<file path="src/rtl/ahb_pkg.sv">
// AHB-Lite encodings and refill FSM states shared by the I-side line fetcher.
package ahb_pkg;

    localparam logic [1:0] HTRANS_IDLE   = 2'b00;
    localparam logic [1:0] HTRANS_NONSEQ = 2'b10;
    localparam logic [1:0] HTRANS_SEQ    = 2'b11;

    localparam logic [2:0] HBURST_SINGLE = 3'b000;
    localparam logic [2:0] HBURST_INCR4  = 3'b011;

    localparam logic [2:0] HSIZE_WORD    = 3'b010;
    localparam logic [3:0] HPROT_INSN    = 4'b0010;

    localparam logic       HRESP_OKAY    = 1'b0;
    localparam logic       HRESP_ERROR   = 1'b1;

    localparam int WORD_W     = 32;
    localparam int LINE_W_DEF = 128;
    localparam int LINE_BEATS = LINE_W_DEF / WORD_W;

    typedef enum logic [2:0] {IDLE, ADDR, DATA, DONE, ERR} fetch_state_t;

endpackage

</file>
<file path="src/rtl/ahb_line_fetch.sv">
// I-cache refill engine: one AHB-Lite INCR4 word burst per line miss, the
// beats assembled into a line handed back with a four-phase req/ready handshake.
module ahb_line_fetch
    import ahb_pkg::*;
#(
    parameter int CACHE_LINE = LINE_BEATS * WORD_W,
    parameter int ADDR_W     = 32
) (
    input  logic                  clk,
    input  logic                  rst,
    input  logic                  mem_req,
    input  logic [ADDR_W-1:0]     mem_addr,
    output logic [CACHE_LINE-1:0] mem_data_in,
    output logic                  mem_ready,
    output logic                  fetch_err,
    output logic [ADDR_W-1:0]     HADDR,
    output logic [1:0]            HTRANS,
    output logic                  HWRITE,
    output logic [2:0]            HSIZE,
    output logic [2:0]            HBURST,
    output logic [3:0]            HPROT,
    input  logic [WORD_W-1:0]     HRDATA,
    input  logic                  HREADY,
    input  logic                  HRESP
);

    localparam int               BEATS     = CACHE_LINE / WORD_W;
    localparam int               CNT_W     = $clog2(BEATS);
    localparam logic [CNT_W-1:0] LAST_BEAT = CNT_W'(BEATS - 1);

    fetch_state_t          state, state_nxt;
    logic [CNT_W-1:0]      acnt, acnt_nxt;
    logic [CNT_W-1:0]      dcnt, dcnt_nxt;
    logic                  dphase, dphase_nxt;
    logic [ADDR_W-1:0]     haddr_nxt;
    logic [1:0]            htrans_nxt;
    logic [2:0]            hburst_nxt;
    logic                  ready_nxt, err_nxt;
    logic [CACHE_LINE-1:0] line_nxt;

    // Read-only word fetches of instruction data; these never change.
    assign HWRITE = 1'b0;
    assign HSIZE  = HSIZE_WORD;
    assign HPROT  = HPROT_INSN;

    // State and every bus/cache-facing output are registered here.
    always_ff @(posedge clk or negedge rst) begin
        if (!rst) begin
            state       <= IDLE;
            acnt        <= '0;
            dcnt        <= '0;
            dphase      <= 1'b0;
            HADDR       <= '0;
            HTRANS      <= HTRANS_IDLE;
            HBURST      <= HBURST_SINGLE;
            mem_ready   <= 1'b0;
            fetch_err   <= 1'b0;
            mem_data_in <= '0;
        end else begin
            state       <= state_nxt;
            acnt        <= acnt_nxt;
            dcnt        <= dcnt_nxt;
            dphase      <= dphase_nxt;
            HADDR       <= haddr_nxt;
            HTRANS      <= htrans_nxt;
            HBURST      <= hburst_nxt;
            mem_ready   <= ready_nxt;
            fetch_err   <= err_nxt;
            mem_data_in <= line_nxt;
        end
    end

    // Next-state and next-output logic; address and data phases overlap, so
    // acnt tracks accepted addresses and dcnt tracks completed data beats.
    always_comb begin
        state_nxt  = state;
        acnt_nxt   = acnt;
        dcnt_nxt   = dcnt;
        dphase_nxt = dphase;
        haddr_nxt  = HADDR;
        htrans_nxt = HTRANS;
        hburst_nxt = HBURST;
        ready_nxt  = mem_ready;
        err_nxt    = fetch_err;
        line_nxt   = mem_data_in;

        case (state)
            IDLE: begin
                if (mem_req) begin
                    state_nxt  = ADDR;
                    haddr_nxt  = {mem_addr[ADDR_W-1:4], 4'b0000};
                    htrans_nxt = HTRANS_NONSEQ;
                    hburst_nxt = HBURST_INCR4;
                    acnt_nxt   = '0;
                    dcnt_nxt   = '0;
                    dphase_nxt = 1'b0;
                end
            end

            ADDR, DATA: begin
                if (dphase && HRESP == HRESP_ERROR) begin
                    // Cancel the rest of the burst right away; the line is dropped.
                    htrans_nxt = HTRANS_IDLE;
                    hburst_nxt = HBURST_SINGLE;
                    dphase_nxt = 1'b0;
                    if (HREADY) begin
                        state_nxt = DONE;
                        ready_nxt = 1'b1;
                        err_nxt   = 1'b1;
                        line_nxt  = '0;
                    end else begin
                        state_nxt = ERR;
                    end
                end else if (HREADY) begin
                    dphase_nxt = (HTRANS != HTRANS_IDLE);
                    if (HTRANS != HTRANS_IDLE) begin
                        if (acnt == LAST_BEAT) begin
                            htrans_nxt = HTRANS_IDLE;
                            hburst_nxt = HBURST_SINGLE;
                            state_nxt  = DATA;
                        end else begin
                            acnt_nxt   = acnt + 1'b1;
                            haddr_nxt  = HADDR + ADDR_W'(4);
                            htrans_nxt = HTRANS_SEQ;
                        end
                    end
                    if (dphase) begin
                        // Beat k lands in word k, matching the cache's offset slice.
                        for (int i = 0; i < BEATS; i++) begin
                            if (dcnt == CNT_W'(i)) line_nxt[i*WORD_W +: WORD_W] = HRDATA;
                        end
                        dcnt_nxt = dcnt + 1'b1;
                        if (dcnt == LAST_BEAT) begin
                            state_nxt = DONE;
                            ready_nxt = 1'b1;
                        end
                    end
                end
            end

            ERR: begin
                if (HREADY) begin
                    state_nxt = DONE;
                    ready_nxt = 1'b1;
                    err_nxt   = 1'b1;
                    line_nxt  = '0;
                end
            end

            DONE: begin
                if (!mem_req) begin
                    state_nxt = IDLE;
                    ready_nxt = 1'b0;
                    err_nxt   = 1'b0;
                end
            end

            default: state_nxt = IDLE;
        endcase
    end

endmodule

</file>
<file path="config.mk">
export PLATFORM = ihp-sg13g2
export DESIGN_NAME = ahb_line_fetch
export DESIGN_NICKNAME = d
export VERILOG_FILES = /design/src/rtl/ahb_pkg.sv /design/src/rtl/ahb_line_fetch.sv
export SDC_FILE = /design/constraint.sdc
export NUM_CORES = 1
export LEC_CHECK = 0
export BUFFER_PORTS_ARGS = -buffer_cell sg13g2_buf_2
export CAP_MARGIN = 15
export CORE_ASPECT_RATIO = 2
export CORE_MARGIN = 17
export CORE_UTILIZATION = 59
export CTS_BUF_LIST = sg13g2_buf_8
export DETAILED_ROUTE_END_ITERATION = 7
export GPL_TIMING_DRIVEN = 0
export PLACE_DENSITY = 0.89
export RECOVER_POWER = 50
export REMOVE_ABC_BUFFERS = 1
export SLEW_MARGIN = 40
export SYNTH_ARGS = -nofsm -noshare
export SYNTH_HDL_FRONTEND = slang
export SYNTH_SLANG_ARGS = --single-unit
export TNS_END_PERCENT = 30
</file>
<file path="constraint.sdc">
create_clock -name clk -period 2.46 [get_ports clk]
set_input_delay 0.369 -clock clk [delete_from_list [all_inputs] [get_ports clk]]
set_output_delay 0.369 -clock clk [all_outputs]
set_load 0.03 [all_outputs]
</file>
==> results of run 1 <==
[state kept, by name, indices dropped and copies added (netlist names)]
name and count:
HADDR 30, HBURST 1, HTRANS 2, acnt 2, dcnt 2, dphase 1, fetch_err 1, mem_data_in 128
mem_ready 1, state 3
[what timing repair did]
action / 4_1_cts / 5_1_grt
gates resized for setup: 0 / 2
endpoints found under the setup margin: 0 / 12
hold endpoints to repair: 0 / 0
setup buffers: 0 / 2
[through the flow]
stage | cell area, µm² | utilization (%) | instances
2_1_floorplan | 13970 | - | 754
3_3_place_gp | 16040 | 64.02 | 982
3_5_place_dp | 16770 | 66.95 | 1083
4_1_cts | 17990 | 71.80 | 1143
5_1_grt | 17720 | 70.74 | 1145
6_report | 17720 | 70.74 | 1145
[critical path: cells and delay by family (launching register included)]
kind,cells,cell delay [ns]
buffers and inverters,7,1.30
xor gates and xnor gates,1,0.21
and+or+nand+nor,2,0.21
DFF,1,0.17
AOI/OAI and AO/OA,2,0.26
[final timing paths]
kind	from	end	slack, ns
worst min register to register	mem_data_in[121]	mem_data_in[121]	0.30
worst min-delay path	HRDATA[0]	mem_data_in[96]	0.25
worst max register to register	state[1]	mem_ready	0.21
min in group asynchronous	rst	mem_data_in[54]	0.54
worst max-delay path	state[1]	mem_ready	0.21
max in group asynchronous	rst	mem_data_in[63]	1.11
[power by group through the flow]
stage	registers, µW	clock network [µW]	logic (µW)
finish	5610	2340	3640
CTS	5610	2340	3790
floorplan	6390	0	1360
global route	5680	2470	3930
detailed placement	5630	0	3770
global placement	5650	0	3430
[Yosys cell counts, types with 7 or more instances]
| cell type | n | share of area (%) |
|---|---|---|
| a21o_1 | 110 | 9.3 |
| a21oi_1 | 27 | 1.6 |
| a22oi_1 | 16 | 1.2 |
| and2_1 | 105 | 6.3 |
| and3_1 | 10 | 0.85 |
| and4_1 | 7 | 0.68 |
| buf_1 | 21 | 1.0 |
| buf_2 | 27 | 1.6 |
| buf_4 | 15 | 1.5 |
| buf_8 | 15 | 2.4 |
| dfrbpq_1 | 171 | 56 |
| inv_1 | 50 | 1.8 |
| nand2_1 | 52 | 2.5 |
| nand2b_1 | 9 | 0.54 |
| nand3_1 | 14 | 0.85 |
| nand4_1 | 14 | 1.0 |
| nor2_1 | 27 | 1.3 |
| nor2b_1 | 11 | 0.66 |
| nor3_1 | 11 | 0.66 |
| o21ai_1 | 76 | 4.6 |
[per-layer routing]
| layer | global-route usage [%] | up-vias | wire, µm |
|---|---|---|---|
| Metal4 | 0.9292 | 2 | 2363 |
| Metal3 | 19.48 | 349 | 16370 |
| Metal2 | 34.31 | 3593 | 19180 |
| Metal5 | 0 | - | 1 |
| Metal1 | - | 3537 | - |
[layout make-up]
class,instances,share of cell area [%]
Tie cell,11,0.4505
Timing Repair Buffer,331,14.30
Inverter,50,1.536
Clock inverter,11,0.3379
Clock buffer,49,6.523
Multi-Input combinational cell,522,29.57
Sequential cell,171,47.28
[logic make-up (layout without fill, tap and decap cells)]
logic type             Yosys count  after routing  synth area share [%]
AND/OR/NAND/NOR                281            281                 17.06
AO/OA/AOI/OAI                  236            236                 17.37
flip-flops                     171            171                 55.82
buffers and inverters          131            441                 9.176
XOR/XNOR                         5              5                0.4836
other                            2             11               0.09672
==> results.yml, run 1 <==
placed_design:
  dp_slack_ns: 0.01275
  portBuffers: 228
  gp_congestion: 0.6042
  dp_hpwl_mm: 28.94
clocking:
  clockRootBuffer: "buf_8"
  cts_hold_buf: 0
  cts_made_buffers: 49
  path_clk_slew_ns: 0.03
  htree_levels: 5
  cts_num_sinks: 171
  cts.path.max_buffers: 3
  tritoncts: "built"
  clk_latency_ns: 0.30
layout:
  area_growth_pct: 18.06
  drive_gt1_share_pct: 11.27
  final-seq-area_um2: 8377
  multi_input_area_um2: 5240
  final_common_cell: "buf_1"
  n_antenna_cell: 0
  n_fill_cell: 1155
  finalNetCount: 1205
  mostFrequentLayoutCells: "buf_1 (258), dfrbpq_1 (171), a21o_1 (110)"
setup_path:
  r2r_cells: 12
  path_cells: "buf_1, buf_1, xnor2_1, or2_1, buf_1, buf_1, nor2_2, a221oi_1, buf_2, buf_2, buf_1, a21o_1"
  start_kind: "flip-flop"
  critPathRequiredTime_ns: 2.64
  critPathMaxFanout: 8
  cpPeakStageDelay_ns: 0.22
  crit_slowest_cell: "buf_1"
  worstSetupPathType: "flip-flop to flip-flop"
  end_kind: "flip-flop"
  crit_top_cell: "buf_1"
  crit_arrival_ns: 2.43
job:
  maxCapViolCount: 0
sta:
  hold_ws_ns: 0.2477
  slew_headroom_pct: 79.06
  skew_ns: 0.008920
  finalHoldViolations: 0
  min_period_ns: 2.248
  fmax_mhz: 444.8
  rsz0062_at_grt: "no"
  drv_fanout: 1
  period_share_pct: 91.40
  fin_ws_ns: 0.2116
  finalSetupViolations: 0
  drv_slew: 0
  setup_tns_ns: 0
  max_slew.worst_pin.slew_ns: 0.5250
synthesis:
  ys_ff_latch: 171
  netlist_area_um2: 15010
  syn_inst: 826
  synth_seq_area_share_pct: 55.82
  netlist-cell-type-count: 32
  ys_warn_count: 1
  avgSynthCellArea_um2: 18.17
  ys.flop_type: "dfrbpq_1"
route:
  firstDrtPassIters: 5
  num_vias: 7481
  wirelength_mm: 37.91
  drt-vias-per-instance: 6.534
  first_iter_violations: 494
  drc: 0
  wl_per_cell_um: 33.11
  ant_nets: 0
outcome:
  violations: "fanout limit"
  run_status: "finished with violations"
hold_path:
  min_path_type: "input port to flip-flop"
  worst_hold_path.num_cells: 3
grt:
  grt_usage_pct: 13.26
  grt_pass1_vias: 7394
  antenna_found_initial: 0
  grt-ovfl-total: 0
  grt_first_pass_wirelength_mm: 56.94
  grt_max_degree: 17
die:
  die_area_um2: 38100
  die_h_um: 259.6
  tapCellCount: 0
  start_util_pct: 59.92
  rows: 59
  core-area_um2: 25050
  chipWidth_um: 146.8
  io_pins: 244
pwr:
  p_switching_uw: 3799
  power_frac_clock_pct: 20.2
  vdd_drop_max_v: 0.006908
  combPwrFrac_pct: 31.4
  finalPower_uw: 11590
  leakage_uw: 0.5744
  p_per_area_nw_per_um2: 653.8
  p_sw_share_pct: 32.79
  internal_power_uw: 7786
  pwr-share-seq_pct: 48.4
No activity file was read; power rests on OpenSTA's default activity.
==> run 2: changes to the inputs <==
==> config.mk (replaced) <==
export PLATFORM = ihp-sg13g2
export DESIGN_NAME = ahb_line_fetch
export DESIGN_NICKNAME = d
export VERILOG_FILES = /design/src/rtl/ahb_pkg.sv /design/src/rtl/ahb_line_fetch.sv
export SDC_FILE = /design/constraint.sdc
export NUM_CORES = 1
export LEC_CHECK = 0
export BUFFER_PORTS_ARGS = -buffer_cell sg13g2_buf_4
export CAP_MARGIN = 15
export CORE_ASPECT_RATIO = 2
export CORE_MARGIN = 17
export CORE_UTILIZATION = 54
export CTS_BUF_LIST = sg13g2_buf_8
export DETAILED_ROUTE_END_ITERATION = 7
export GPL_TIMING_DRIVEN = 0
export PLACE_DENSITY = 0.82
export RECOVER_POWER = 50
export REMOVE_ABC_BUFFERS = 1
export SYNTH_ARGS = -nofsm -noshare
export SYNTH_HDL_FRONTEND = slang
export SYNTH_SLANG_ARGS = --single-unit
export TNS_END_PERCENT = 30
==> constraint.sdc (replaced) <==
create_clock -name clk -period 2.3 [get_ports clk]
set_input_delay 0.345 -clock clk [delete_from_list [all_inputs] [get_ports clk]]
set_output_delay 0.345 -clock clk [all_outputs]
set_load 0.03 [all_outputs]
==> run 2 against run 1 <==
Against the previous run: the run still ends with fanout limit unresolved; cell count down 0.17%; sequential cell count unchanged; core utilization down 4.1 points; register-to-register slack about the same; hold slack worse by 0.038 ns; critical path type unchanged; largest cell class unchanged; highest routed layer unchanged.
==> results.yml, run 2 (same netlist as run 1, synthesis figures left out) <==
route:
  drc: 0
  first_iter_violations: 416
  drt-vias-per-instance: 6.301
  ant_nets: 0
  wirelength_mm: 37.35
  num_vias: 7202
  wl_per_cell_um: 32.68
  firstDrtPassIters: 5
grt:
  grt_pass1_vias: 7268
  antenna_found_initial: 0
  grt_first_pass_wirelength_mm: 56.46
  grt-ovfl-total: 0
  grt_max_degree: 17
  grt_usage_pct: 12.35
  metal3_usage_pct: 18.70
  busiest_layer: "Metal2"
  metal2_usage_pct: 32.04
  grt.metal4_usage_pct: 0.3453
setup_path:
  crit_top_cell: "buf_2"
  worstSetupPathType: "flip-flop to flip-flop"
  r2r_cells: 12
  rrSetupSlack_ns: 0.22
  path_cells: "buf_1, buf_2, xnor2_1, or2_1, buf_1, buf_4, nor2_2, a221oi_1, buf_4, buf_2, buf_2, o21ai_1"
  critPathMaxFanout: 8
  cp-startpoint: "state[0]"
  reg2reg_to: "mem_data_in[96]"
  end_kind: "flip-flop"
  cp_num_buf_inv: 7
  cp_top_family: "buffers and inverters"
  r2r-start: "state[0]"
  crit_slowest_cell: "a221oi_1"
  cpPeakStageDelay_ns: 0.20
  critPathRequiredTime_ns: 2.48
  start_kind: "flip-flop"
  crit_arrival_ns: 2.26
sta:
  min_period_ns: 2.081
  finalHoldViolations: 0
  drv_fanout: 1
  rsz0062_at_grt: "no"
  setup_tns_ns: 0
  skew_ns: 0.007439
  hold_ws_ns: 0.2098
  period_share_pct: 90.49
  fmax_mhz: 480.5
  max_slew.worst_pin.slew_ns: 0.5304
  finalSetupViolations: 0
  slew_headroom_pct: 78.85
  drv_slew: 0
hold_path:
  worst_hold_path.num_cells: 3
  holdPathEnd: "mem_data_in[102]"
  min_from: "HRDATA[6]"
  min_path_type: "input port to flip-flop"
placed_design:
  gp_congestion: 0.5827
  dp_hpwl_mm: 29.31
  portBuffers: 228
layout:
  finalNetCount: 1203
  n_antenna_cell: 0
  utilization_pct: 66.68
  top_register: "mem_data_in"
  final_common_cell: "buf_1"
  reg_top3: "mem_data_in x128, HADDR x30, state x3"
  drive_gt1_share_pct: 11.29
  n_fill_cell: 1345
  largest_reg_flops: 128
  mostFrequentLayoutCells: "buf_1 (255), dfrbpq_1 (171), a21o_1 (110)"
  area_growth_pct: 20.48
clocking:
  cts_hold_buf: 0
  cts_made_buffers: 49
  tritoncts: "built"
  path_clk_slew_ns: 0.03
  clk_latency_ns: 0.31
  clockRootBuffer: "buf_8"
  cts_num_sinks: 171
  htree_levels: 5
  cts.path.max_buffers: 3
pwr:
  leakage_uw: 0.6795
  finalPower_uw: 12330
  p_per_area_nw_per_um2: 681.9
  vdd_drop_max_v: 0.007571
die:
  die_h_um: 269.8
  start_util_pct: 55.35
  die_area_um2: 40970
  chipWidth_um: 151.9
  core-area_um2: 27120
  tapCellCount: 0
  rows: 61
  io_pins: 244
outcome:
  run_status: "finished with violations"
  violations: "fanout limit"
job:
  maxCapViolCount: 0
## run 2: cell types whose count changed in the layout (fill, tap and decap cells not counted), sizes merged
cell         before  now
buf             380  377
dlygate4sd2       0    1
## run 2: routing by layer
layer | wire length (µm) | vias to the layer above
Metal5 | 35 | -
Metal1 | - | 3538
Metal3 | 16840 | 234
Metal2 | 18590 | 3424
Metal4 | 1882 | 6
## run 2: worst register-to-register path: stages (launching register included)
cell	delay, ns
dfrbpq_1	0.17
buf_1	0.15
buf_2	0.16
xnor2_1	0.16
or2_1	0.11
buf_1	0.15
buf_4	0.17
nor2_2	0.05
a221oi_1	0.20
buf_4	0.20
buf_2	0.17
buf_2	0.18
o21ai_1	0.09
## run 2: layout make-up
type	count	area [µm²]	share of cell area (%)
flip-flops and latches	171	8377	46.33
tie cells	11	79.83	0.4415
inverters	50	272.2	1.505
clock buffers	49	1156	6.392
repair buffers	329	2898	16.02
multi-input cells	522	5240	28.98
clock inverters	11	59.88	0.3311
## run 2: worst max path at each step
| stage | endpoint | slack [ns] | depth (start not counted) |
|---|---|---|---|
| after floorplan | mem_ready | -0.17 | 5 |
| after global placement | mem_ready | -1.61 | 5 |
| after detailed placement | mem_ready | -0.25 | 12 |
| after CTS | mem_data_in[126] | 0.06 | 12 |
| after global routing | mem_data_in[96] | 0.02 | 12 |
| final | mem_data_in[96] | 0.22 | 12 |
## run 2: repair_timing
action                                  4_1_cts  5_1_grt
resized for setup                             6        3
endpoints found under the setup margin       17       17
pin swaps                                     0        1
setup buffers                                 0        1
## run 2: metrics by stage
step | instances | cell area (µm²) | worst slack (ns)
after floorplan | 754 | 13970 | -0.1716
after global placement | 982 | 17280 | -1.607
after detailed placement | 1082 | 18000 | -0.2462
after CTS | 1142 | 19230 | 0.06010
after global routing | 1143 | 18080 | 0.02273
final | 1143 | 18080 | 0.2188
## run 2: power breakdown
group	internal, µW	total, µW	switching [µW]
registers	5530	5990	463
logic	1260	3870	2610
clock network	1570	2470	901
==> run 3: changes to the inputs <==
--- a/config.mk
+++ b/config.mk
@@ -5,7 +5,7 @@
 export SDC_FILE = /design/constraint.sdc
 export NUM_CORES = 1
 export LEC_CHECK = 0
-export BUFFER_PORTS_ARGS = -buffer_cell sg13g2_buf_4
+export BUFFER_PORTS_ARGS = -buffer_cell sg13g2_buf_2
 export CAP_MARGIN = 15
 export CORE_ASPECT_RATIO = 2
 export CORE_MARGIN = 17
==> run 3 against run 2 <==
Against the previous run: the run still ends with fanout limit unresolved; first-iteration DRC count rose by 3.6%; critical path type unchanged; count of clock-buffer cells in the layout did not move; sequential cell count did not move.
==> results.yml, run 3 (same netlist as run 1, synthesis figures left out) <==
sta:
  slew_headroom_pct: 74.67
  drv_slew: 0
  min_period_ns: 2.109
  max_slew.worst_pin.slew_ns: 0.6350
  setup_tns_ns: 0
  skew_ns: 0.005649
  finalHoldViolations: 0
  fmax_mhz: 474.2
  rsz0062_at_grt: "no"
  drv_fanout: 1
  fin_ws_ns: 0.1910
  finalSetupViolations: 0
  period_share_pct: 91.69
layout:
  mostFrequentLayoutCells: "buf_1 (251), dfrbpq_1 (171), a21o_1 (110)"
  reg_top3: "mem_data_in x128, HADDR x30, state x3"
  utilization_pct: 65.29
  finalNetCount: 1202
  largest_reg_flops: 128
  area_growth_pct: 17.96
  final_common_cell: "buf_1"
  top_register: "mem_data_in"
  n_antenna_cell: 0
  drive_gt1_share_pct: 11.65
placed_design:
  gp_congestion: 0.5878
  dp_hpwl_mm: 28.96
  portBuffers: 228
  dp_slack_ns: 0.1165
die:
  chipWidth_um: 151.9
  rows: 61
  die_h_um: 269.8
  core-area_um2: 27120
  io_pins: 244
  tapCellCount: 0
  die_area_um2: 40970
  start_util_pct: 55.35
route:
  firstDrtPassIters: 5
  num_vias: 7110
  wirelength_mm: 36.67
  ant_nets: 0
  wl_per_cell_um: 32.11
  drt-vias-per-instance: 6.226
  drc: 0
  first_iter_violations: 431
clocking:
  cts_num_sinks: 171
  path_clk_slew_ns: 0.03
  clk_latency_ns: 0.31
  cts.path.max_buffers: 3
  cts_made_buffers: 49
  htree_levels: 5
  tritoncts: "built"
  clockRootBuffer: "buf_8"
  cts_hold_buf: 0
setup_path:
  end_kind: "flip-flop"
  critPathRequiredTime_ns: 2.49
  worstSetupPathType: "flip-flop to flip-flop"
  r2r_cells: 9
  critPathMaxFanout: 8
  crit_arrival_ns: 2.30
  start_kind: "flip-flop"
outcome:
  run_status: "finished with violations"
  violations: "fanout limit"
pwr:
  p_per_area_nw_per_um2: 694.6
  finalPower_uw: 12300
  vdd_drop_max_v: 0.01463
  leakage_uw: 0.6895
hold_path:
  worst_hold_path.num_cells: 3
  min_path_type: "input port to flip-flop"
grt:
  antenna_found_initial: 0
  grt_usage_pct: 12.15
  grt_max_degree: 17
  grt_first_pass_wirelength_mm: 55.55
  grt_pass1_vias: 7311
  grt-ovfl-total: 0
job:
  maxCapViolCount: 0
## run 3: cell count changes in the layout (fill, tap and decap cells not counted)
cell	change
buf_2	+72
buf_4	-68
buf_1	-4
dlygate4sd2_1	-1
## run 3: through the flow
stage	instance area [µm²]	hold slack, ns	instances
global route	17700	0.1896	1142
finish	17700	0.2156	1142
detailed placement	16760	0.2885	1082
floorplan	13970	0.2727	754
global placement	16040	0.2850	982
CTS	17980	0.1942	1142
## run 3: path summary, 6_finish.rpt
check                                       from          endpoint  slack, ns
worst min register to register  mem_data_in[106]  mem_data_in[106]       0.29
max in group asynchronous                    rst  mem_data_in[124]       0.96
worst max-delay path                    state[1]         mem_ready       0.19
min in group asynchronous                    rst   mem_data_in[93]       0.61
worst min-delay path                mem_addr[24]         HADDR[24]       0.22
worst max register to register          state[1]         mem_ready       0.19
## run 3: area by class of cell
| class | instances | area (µm²) |
|---|---|---|
| clock inverters | 11 | 59.88 |
| flip-flops and latches | 171 | 8377 |
| inverters | 50 | 272.2 |
| clock buffers | 49 | 1156 |
| fillers | 1393 | 9411 |
| multi-input cells | 522 | 5240 |
| tie cells | 11 | 79.83 |
| repair buffers | 328 | 2520 |
## run 3: power by group
part	total, µW	switching, µW	internal, µW
clock	2480	905	1570
combinational	3820	2600	1220
sequential	5990	468	5530
## run 3: what timing repair did
action | 4_1_cts | 5_1_grt
setup buffers | 0 | 0
resized for setup | 0 | 1
endpoints found under the setup margin | 0 | 2
## run 3: worst max-delay path, stage by stage (launching register included)
cell and delay [ns]:
dfrbpq_1 0.19, buf_1 0.13, xnor2_1 0.19, or2_1 0.17, buf_1 0.22, nor2_2 0.09
a221oi_1 0.31, buf_1 0.31, buf_1 0.26, a21o_1 0.12
## run 3: routing by layer
metal / wire (µm) / track usage, %
Metal4: 1600 / 0.5124
Metal2: 18670 / 31.37
Metal3: 16400 / 18.37
Metal5: 0 / 0
